<file path="config.mk">
export PLATFORM = asap7
export DESIGN_NAME = freq_select
export DESIGN_NICKNAME = d
export VERILOG_FILES = /design/src/rtl/freq_select.sv
export SDC_FILE = /design/constraint.sdc
export NUM_CORES = 1
export LEC_CHECK = 0
export BUFFER_PORTS_ARGS = -buffer_cell BUFx3_ASAP7_75t_R
export CORE_MARGIN = 1.2
export CORE_UTILIZATION = 60
export CORNER = BC
export CTS_BUF_LIST = BUFx8_ASAP7_75t_R
export DETAILED_ROUTE_END_ITERATION = 10
export PLACE_DENSITY = 0.85
export SYNTH_ARGS = -nofsm -noshare
export SYNTH_HDL_FRONTEND = slang
export SYNTH_SLANG_ARGS = --single-unit
</file>
<file path="constraint.sdc">
# times in ps, capacitances in fF
create_clock -name clk -period 1270 [get_ports clk]
set_input_delay 254 -clock clk [delete_from_list [all_inputs] [get_ports clk]]
set_output_delay 254 -clock clk [all_outputs]
set_load 10 [all_outputs]
</file>
<file path="src/rtl/freq_select.sv">
// Operator frequency entry for the DDS: debounced up/down buttons step a
// saturating decimal value by 1/10/100/1000, with hold-to-repeat.
//
// state  | meaning
// -------+-------------------------------------------------------------
// S_IDLE | no button active, waiting for a single-button press
// S_WAIT | first step taken, timing the hold delay before auto-repeat
// S_RPT  | auto-repeat active, one step every REPEAT_RATE cycles
// S_LOCK | both buttons seen together, no stepping until both released
module freq_select #(
  parameter int unsigned DEBOUNCE_CYC = 500000,
  parameter int unsigned REPEAT_DLY   = 25000000,
  parameter int unsigned REPEAT_RATE  = 5000000,
  parameter int unsigned F_MIN        = 1,
  parameter int unsigned F_MAX        = 9999,
  parameter int unsigned F_RESET      = 1000
) (
  input  logic        clk,
  input  logic        clr_n,
  input  logic        btn_up_n,
  input  logic        btn_dn_n,
  input  logic [1:0]  step_sel,
  output logic [15:0] dec,
  output logic        dec_upd
);

  localparam int unsigned DB_W   = $clog2(DEBOUNCE_CYC + 1);
  localparam int unsigned RP_MAX = (REPEAT_DLY > REPEAT_RATE) ? REPEAT_DLY : REPEAT_RATE;
  localparam int unsigned RP_W   = $clog2(RP_MAX + 1);

  localparam logic [DB_W-1:0] DB_TC   = DB_W'(DEBOUNCE_CYC - 1);
  localparam logic [RP_W-1:0] DLY_TC  = RP_W'(REPEAT_DLY - 1);
  localparam logic [RP_W-1:0] RATE_TC = RP_W'(REPEAT_RATE - 1);
  localparam logic [16:0]     MIN_17  = 17'(F_MIN);
  localparam logic [16:0]     MAX_17  = 17'(F_MAX);
  localparam logic [15:0]     RST_16  = 16'(F_RESET);

  typedef enum logic [1:0] {S_IDLE, S_WAIT, S_RPT, S_LOCK} state_t;

  // index 0 = up button, index 1 = down button; all levels active-low
  logic [1:0]      sync1_q, sync1_d;
  logic [1:0]      sync2_q, sync2_d;
  logic [1:0]      db_q, db_d;
  logic [DB_W-1:0] db_cnt_q [2];
  logic [DB_W-1:0] db_cnt_d [2];

  state_t          state_q, state_d;
  logic            dir_up_q, dir_up_d;
  logic [RP_W-1:0] rpt_cnt_q, rpt_cnt_d;
  logic [15:0]     dec_q, dec_d;
  logic            upd_q, upd_d;

  logic            up_p, dn_p, dir_p, other_p;
  logic            do_step, step_up;
  logic [16:0]     step_v, dec_ext, nxt;

  // Two-stage synchronizer followed by a consecutive-mismatch debounce per button
  always_comb begin
    sync1_d = {btn_dn_n, btn_up_n};
    sync2_d = sync1_q;
    db_d    = db_q;
    for (int i = 0; i < 2; i++) begin
      db_cnt_d[i] = '0;
      if (sync2_q[i] != db_q[i]) begin
        if (db_cnt_q[i] == DB_TC) begin
          db_d[i] = sync2_q[i];
        end else begin
          db_cnt_d[i] = db_cnt_q[i] + DB_W'(1);
        end
      end
    end
  end

  // Shared button FSM, repeat timer and saturating step arithmetic
  always_comb begin
    up_p      = ~db_q[0];
    dn_p      = ~db_q[1];
    dir_p     = dir_up_q ? up_p : dn_p;
    other_p   = dir_up_q ? dn_p : up_p;
    state_d   = state_q;
    dir_up_d  = dir_up_q;
    rpt_cnt_d = rpt_cnt_q;
    do_step   = 1'b0;
    step_up   = dir_up_q;

    case (state_q)
      S_IDLE: begin
        rpt_cnt_d = '0;
        if (up_p && !dn_p) begin
          do_step  = 1'b1;
          step_up  = 1'b1;
          dir_up_d = 1'b1;
          state_d  = S_WAIT;
        end else if (dn_p && !up_p) begin
          do_step  = 1'b1;
          step_up  = 1'b0;
          dir_up_d = 1'b0;
          state_d  = S_WAIT;
        end else if (up_p && dn_p) begin
          state_d  = S_LOCK;
        end
      end
      S_WAIT, S_RPT: begin
        if (!dir_p) begin
          rpt_cnt_d = '0;
          state_d   = S_IDLE;
        end else if (other_p) begin
          rpt_cnt_d = '0;
          state_d   = S_LOCK;
        end else if (rpt_cnt_q == ((state_q == S_WAIT) ? DLY_TC : RATE_TC)) begin
          do_step   = 1'b1;
          rpt_cnt_d = '0;
          state_d   = S_RPT;
        end else begin
          rpt_cnt_d = rpt_cnt_q + RP_W'(1);
        end
      end
      S_LOCK: begin
        rpt_cnt_d = '0;
        if (!up_p && !dn_p) state_d = S_IDLE;
      end
      default: begin
        rpt_cnt_d = '0;
        state_d   = S_IDLE;
      end
    endcase

    case (step_sel)
      2'b00:   step_v = 17'd1;
      2'b01:   step_v = 17'd10;
      2'b10:   step_v = 17'd100;
      default: step_v = 17'd1000;
    endcase

    dec_ext = {1'b0, dec_q};
    if (step_up) begin
      nxt = ((dec_ext + step_v) > MAX_17) ? MAX_17 : (dec_ext + step_v);
    end else begin
      nxt = (dec_ext < (MIN_17 + step_v)) ? MIN_17 : (dec_ext - step_v);
    end

    dec_d = dec_q;
    upd_d = 1'b0;
    if (do_step) begin
      dec_d = nxt[15:0];
      upd_d = (nxt[15:0] != dec_q);
    end
  end

  // State registers; buttons reset to released, value to its power-on setting
  always_ff @(posedge clk or negedge clr_n) begin
    if (!clr_n) begin
      sync1_q     <= 2'b11;
      sync2_q     <= 2'b11;
      db_q        <= 2'b11;
      db_cnt_q[0] <= '0;
      db_cnt_q[1] <= '0;
      state_q     <= S_IDLE;
      dir_up_q    <= 1'b1;
      rpt_cnt_q   <= '0;
      dec_q       <= RST_16;
      upd_q       <= 1'b0;
    end else begin
      sync1_q     <= sync1_d;
      sync2_q     <= sync2_d;
      db_q        <= db_d;
      db_cnt_q[0] <= db_cnt_d[0];
      db_cnt_q[1] <= db_cnt_d[1];
      state_q     <= state_d;
      dir_up_q    <= dir_up_d;
      rpt_cnt_q   <= rpt_cnt_d;
      dec_q       <= dec_d;
      upd_q       <= upd_d;
    end
  end

  assign dec     = dec_q;
  assign dec_upd = upd_q;

endmodule

</file>
==> summary.txt, run 1 <==
Clock network
  • Root Buffer: BUFx8
  • TritonCTS clock tree: done
  • # resized after CTS: 0
  • Clock Pin Slew Worst Setup and Hold Paths: approximately 15 ps
  • Clock sink count: 89
  • H-tree depth: 3
  • CTS Buf Count: 9
  • Hold Buf Count CTS: 0
  • Post-CTS Setup Repair Bufs: 0
  • Clock Latency Late Sink: 43 ps
  • Clock buffer depth: 2

Power and ir drop
  • Int Pwr: 108 µW
  • Switching Share: 0.354
  • P_sw: 59.3 µW
  • VDD IR max: between 0.0007 and 0.0008 V
  • Flop pwr share: 0.375
  • Combinational group share of total power: 0.132
  • Clock share of power: 0.493
  • LEAKAGE: roughly 0.054 µW
  • Pwr dens: ~1700 nW/µm²

Cells and area
  • Cell area after layout: between 90 and 100 µm²
  • Inserted Diodes: 0
  • Nets: between 700 and 800
  • Share of cells above drive strength 1: 0.264
  • Layout area overhead: 10.0%
  • Post-Layout Cell Count: 841
  • Layout filler cell count: ~700
  • Fin util: 0.686

Synthesis
  • Synth cell types: 45
  • Synth top area share: 0.373
  • Mean post-synth cell area: 0.137 µm²
  • Async SR Flop Fraction: 1.00
  • Synthesis Warnings: 1
  • Leading post-synthesis cells by cell area: DFFASRHQNx1 (37%), NAND2x1 (6.9%), AND3x1 (6.0%)
  • Most frequent cell after synthesis: DFFASRHQNx1
  • Cell taking the most area after synthesis: DFFASRHQNx1
  • Seq/Total Area, Yosys: 0.373
  • Gate Count Post-Synth: 660
  • Yosys reg bits: slightly below 90
  • Post-synth top cells: DFFASRHQNx1 (89), NAND2x1 (71), AND3x1 (62), INVx1 (53), OR3x1 (36)
  • Most used DFF post-synth: DFFASRHQNx1
  • Cell area after synthesis: 90.4 µm²

Run status
  • Status: completed

GRT
  • GRT M2 Usage: 0.225
  • GRT Residual Overflow: 0
  • First-pass GRT wire length: 2750 µm
  • GRT busiest layer: M2
  • Vias in the first global route: about 5900
  • Gr usage total: 0.0960
  • Largest net degree at the start of global routing: 54
  • M4 Usage GRT: 0.0141
  • Grt M3 use: 0.207

Route
  • Antenna Nets Post-Route: 0
  • Initial DRC count: 181
  • DRT M2 WL: between 500 and 600 µm
  • DRC violation count after routing: 0
  • Via count: ~6400
  • M4 routed WL: approximately 150 µm
  • Vias per cell: approximately 7.6
  • Final wirelength: approximately 1700 µm
  • Routed wire per std cell: between 1.5 and 2 µm
  • M3 WL post-DR: 896 µm
  • First-pass DRT Iterations: 4

Timing
  • Final Skew: roughly 4.0 ps
  • Fin crit period: 710 ps
  • Pins Over Slew Limit: 0
  • Final hold violation count: 0
  • Worst-Margin Slew: 150 ps
  • Final-report setup violation count: 0
  • Max-slew headroom: 0.532
  • Max Clock Freq: around 1400 MHz
  • Setup tns final: 0 ps
  • RSZ-0062 raised after global routing: false
  • Crit share post-route: 0.559

Worst setup path
  • CP max FO: 30
  • CP Cell Sequence: BUFx3 > INVx1 > AND2x2 > FAx1 > INVx1 > FAx1 > INVx1 > MAJx2 > AND2x2 > FAx1 > INVx1 > MAJx2 > AO32x1 > AO32x1 > AND2x2 > AND3x1 > AO21x1 > AO32x1 > OR4x1 > OR5x1 > OA31x2
  • Setup crit start kind: input port
  • Reg-to-reg endpoint: dec_upd
  • Worst Reg2Reg Path Length in Cells: 19
  • Worst path buffer plus inverter count: 5
  • CP dominant cell by count: INVx1
  • Origin of the critical flop-to-flop path: dec[0]
  • CP max stage cell: INVx1
  • Worst setup EP type: flop
  • Worst reg2reg setup slack: ~790 ps
  • CP peak stage delay: 38 ps
  • Data arrival, critical path: 747 ps
  • Setup Crit Path Kind: in2reg
  • Levels on crit path: 21
  • CP required: approximately 1300 ps
  • CP delay by family, top: simple AND/OR/NAND/NOR gates

Die
  • Die Ht: about 15 µm
  • Core Region: around 140 µm²
  • Die ar.: roughly 220 µm²
  • Chip width: 14.7 µm
  • I/O Pins: 23
  • FP Rows: between 40 and 50
  • Initial Utilization: 0.624

Worst hold path
  • Worst Hold Endpoint: sync2_q[0]
  • Min-Delay Path Class: reg2reg
  • Worst Hold Launch: sync1_q[0]
  • WHS Path Cells: 1

Placement
  • DP Wirelength: 1220 µm
  • IO Port Bufs: 22
  • DP Area: a little under 100 µm²
  • Final Wtd Congestion: between 0.5 and 0.6
  • Post-Place Cells: roughly 830

Flow run
  • Max-cap violations: 0
[logic make-up (layout without fill, tap and decap cells)]
family	Yosys count	count (layout)	share of synthesized area
fa+ha+maj	7	7	0.0134
flops	89	89	0.373
other cells	1	89	0.000484
simple gates	296	296	0.302
compound gates	139	139	0.184
buf+inv	87	92	0.0539
xor+xnor	41	41	0.0727
[routing by layer]
layer  share of wire  up-vias
M1                 -     2386
M2              0.36     3615
M3              0.54      403
M4             0.091       29
M5             0.013        0
M6                 0        0
M7                 0        -
[cell type report]
| type | instances | area [µm²] | share of cell area |
|---|---|---|---|
| Tie cell | 89 | 3.89 | 0.0391 |
| Clock buffer | 9 | 1.57 | 0.0158 |
| Inverter | 53 | 2.32 | 0.0233 |
| Multi-Input combinational cell | 483 | 51.8 | 0.520 |
| Tap cell | 88 | 2.57 | 0.0258 |
| Timing Repair Buffer | 23 | 2.01 | 0.0202 |
| Sequential cell | 89 | 33.7 | 0.339 |
| Clock inverter | 7 | 1.59 | 0.0160 |
[metrics by stage]
| stage | total power (µW) | hold slack [ps] | worst slack [ps] |
|---|---|---|---|
| after floorplan | 82.7 | 30.8 | 541 |
| after global placement | 86.2 | 31.5 | 534 |
| after detailed placement | 86.5 | 31.5 | 524 |
| after CTS | 168 | 30.2 | 567 |
| after global routing | 172 | 32.7 | 548 |
| final | 168 | 30.3 | 560 |
[state kept, by name, summed over array words and instances (netlist names)]
signal	cells
rpt_cnt_q	25
sync1_q	2
dec	16
db_cnt_q	38
dir_up_q	1
sync2_q	2
dec_upd	1
db_q	2
state_q	2
[worst max path at each step]
stage                     start      end  slack (ps)
finish              step_sel[1]  dec_upd         560
global route        step_sel[1]  dec_upd         548
CTS                 step_sel[1]  dec_upd         567
detailed placement  step_sel[1]  dec_upd         524
global placement    step_sel[1]  dec_upd         534
floorplan           step_sel[1]  dec_upd         541
[power by group through the flow]
stage                     Combinational [µW]  Clock, µW  Sequential (µW)
after global routing                    23.1       85.9             63.0
after floorplan                         18.2          0             64.6
after CTS                               21.9       83.0             63.1
after global placement                  21.5          0             64.6
after detailed placement                21.8          0             64.7
final                                   22.1       82.7             63.0
[layout by cell type, fill, tap and decap left out, types with 23 or more instances in the layout]
cell / instances
DFFASRHQNx1: 89
TIEHIx1: 89
NAND2x1: 71
AND3x1: 62
INVx1: 53
OR3x1: 36
AND2x2: 34
AO21x1: 32
XNOR2x2: 26
OA21x2: 23
BUFx3: 23
Note: power is estimated with default switching activity, not from simulation.
==> inputs of run 2 (changes only) <==
Settings changed: CORE_UTILIZATION 60 to 58.
Clock period 1270 ps to 620 ps, I/O delays scaled along.
==> summary.txt, run 2 (same netlist as run 1, synthesis figures left out) <==
Run status
  • Status: completed (unchanged)

Placement
  • IO Port Bufs: 22 (unchanged)
  • DP Wirelength: 1180 µm (was 1220 µm)
  • Final Wtd Congestion: 0.599 (was 0.587)
  • Post-Place Cells: 827 (was 825)

Worst setup path
  • CP max FO: 10 (was 30)
  • CP dominant cell by count: INVx1 (unchanged)
  • Worst setup EP type: flop (unchanged)
  • Worst path buffer plus inverter count: 5 (unchanged)
  • CP Cell Sequence: BUFx3 > INVx1 > AND2x2 > FAx1 > INVx1 > FAx1 > INVx1 > MAJx2 > AND2x2 > FAx1 > INVx1 > MAJx2 > AO32x1 > AO32x1 > AND2x2 > AND3x1 > AO21x1 > AO32x1 > OR4x1 > OR5x1 > OA31x2 (unchanged)
  • Setup Crit Path Kind: in2reg (unchanged)
  • CP required: 657 ps (was 1307 ps)
  • CP delay by family, top: simple AND/OR/NAND/NOR gates (unchanged)
  • CP max stage cell: OR5x1 (was INVx1)
  • Data arrival, critical path: 574 ps (was 747 ps)
  • Setup crit start kind: input port (unchanged)
  • CP peak stage delay: 33 ps (was 38 ps)

Power and ir drop
  • LEAKAGE: 0.0546 µW (was 0.0541 µW)
  • Pwr dens: 3380 nW/µm² (was 1690 nW/µm²)
  • VDD IR max: 0.00125 V (was 0.000701 V)

Route
  • M4 routed WL: 164 µm (was 151 µm)
  • Initial DRC count: 235 (was 181)
  • DRT M2 WL: 577 µm (was 598 µm)
  • Vias per cell: 7.64 (was 7.65)
  • Antenna Nets Post-Route: 0 (unchanged)
  • M3 WL post-DR: 870 µm (was 896 µm)
  • Final wirelength: 1630 µm (was 1670 µm)
  • Routed wire per std cell: 1.93 µm (was 1.98 µm)
  • DRC violation count after routing: 0 (unchanged)
  • Via count: 6459 (was 6433)
  • First-pass DRT Iterations: 4 (unchanged)

GRT
  • GRT Residual Overflow: 0 (unchanged)
  • Vias in the first global route: 5751 (was 5865)
  • M4 Usage GRT: 0.0198 (was 0.0141)
  • Grt M3 use: 0.191 (was 0.207)
  • First-pass GRT wire length: 2690 µm (was 2750 µm)
  • Largest net degree at the start of global routing: 90 (was 54)
  • GRT busiest layer: M2 (unchanged)
  • Gr usage total: 0.0888 (was 0.0960)
  • GRT M2 Usage: 0.203 (was 0.225)

Timing
  • Pins Over Slew Limit: 0 (unchanged)
  • Setup tns final: 0 ps (unchanged)
  • Worst-Margin Slew: 133 ps (was 150 ps)
  • Crit share post-route: 0.867
  • Fin crit period: 538 ps
  • Final hold violation count: 0 (unchanged)
  • Final Skew: 2.82 ps (was 3.97 ps)
  • Max-slew headroom: 0.585 (was 0.532)
  • Final-report setup violation count: 0 (unchanged)
  • Max Clock Freq: between 1500 and 2000 MHz
  • RSZ-0062 raised after global routing: false (unchanged)

Clock network
  • CTS Buf Count: 9 (unchanged)
  • Post-CTS Setup Repair Bufs: 0 (unchanged)
  • H-tree depth: 3 (unchanged)
  • Clock buffer depth: 2 (unchanged)
  • Clock Pin Slew Worst Setup and Hold Paths: 14 ps (was 15 ps)
  • # resized after CTS: 0 (unchanged)
  • Clock Latency Late Sink: 42 ps (was 43 ps)
  • Root Buffer: BUFx8 (unchanged)
  • Clock sink count: 89 (unchanged)
  • TritonCTS clock tree: done (unchanged)
  • Hold Buf Count CTS: 0 (unchanged)

Cells and area
  • Layout area overhead: 10.0% (unchanged)
  • Largest register FFs: 38 (unchanged)
  • Most frequent cells in the layout: DFFASRHQNx1 (89), TIEHIx1 (89), NAND2x1 (71), AND3x1 (62), INVx1 (54) (was DFFASRHQNx1 (89), TIEHIx1 (89), NAND2x1 (71), AND3x1 (62), INVx1 (53))
  • Share of cells above drive strength 1: 0.265 (was 0.264)
  • Post-Layout Cell Count: 845 (was 841)
  • Fin util: 0.659 (was 0.686)
  • Nets: 760 (was 758)
  • Most flops, register: db_cnt_q (unchanged)
  • Inserted Diodes: 0 (unchanged)

Worst hold path
  • Min-Delay Path Class: reg2reg (unchanged)

Die
  • Die Ht: 14.9 µm (was 14.7 µm)
  • Core Region: 151 µm² (was 145 µm²)
  • FP Rows: 45 (was 44)
  • Die ar.: 222 µm² (was 215 µm²)
  • Initial Utilization: 0.599 (was 0.624)
  • Chip width: 14.9 µm (was 14.7 µm)
  • I/O Pins: 23 (unchanged)

Flow run
  • Max-cap violations: 0 (unchanged)
==> run 2: layer usage <==
layer  up-vias  part of all wire
M1        2389                 -
M6           0                 0
M7           -                 0
M3         417              0.53
M4          35              0.10
M5           0             0.013
M2        3618              0.35
==> run 2: stage by stage <==
stage	power [µW]	setup slack [ps]	cell area [µm²]	hold slack, ps
6_report	336	82.4	99.5	31.5
5_1_grt	346	70.4	99.5	32.4
4_1_cts	336	85.2	98.8	31.2
3_5_place_dp	177	42.6	96.3	31.1
3_3_place_gp	177	51.4	96.3	31.1
2_1_floorplan	169	21.3	94.3	30.8
==> run 2: path summary, 6_finish.rpt <==
| kind | depth (start not counted) | slack, ps | endpoint | from |
|---|---|---|---|---|
| worst max-delay path | 21 | 82 | dec_upd | step_sel[1] |
| worst min-delay path | 1 | 31 | sync2_q[1] | sync1_q[1] |
| worst max register to register | 19 | 135 | dec_upd | dec[0] |
| worst min register to register | 1 | 31 | sync2_q[1] | sync1_q[1] |
| max in group asynchronous | 3 | 444 | sync1_q[1] | clr_n |
| min in group asynchronous | 1 | 88 | rpt_cnt_q[5] | clr_n |
==> run 2: cell type report <==
type / count / area (µm²)
clock buffer: 10 / 1.75
clock inverter: 6 / 0.714
fill: 767 / 51.5
inverter: 53 / 2.32
multi-input combinational: 483 / 51.8
sequential: 89 / 33.7
tap: 90 / 2.62
tie: 89 / 3.89
timing repair buffer: 25 / 2.65
==> run 2: power by group <==
group / internal, µW / switching [µW] / total (µW)
clock network: 78.8 / 81.5 / 160
logic: 20.0 / 26.9 / 46.9
registers: 127 / 1.94 / 129
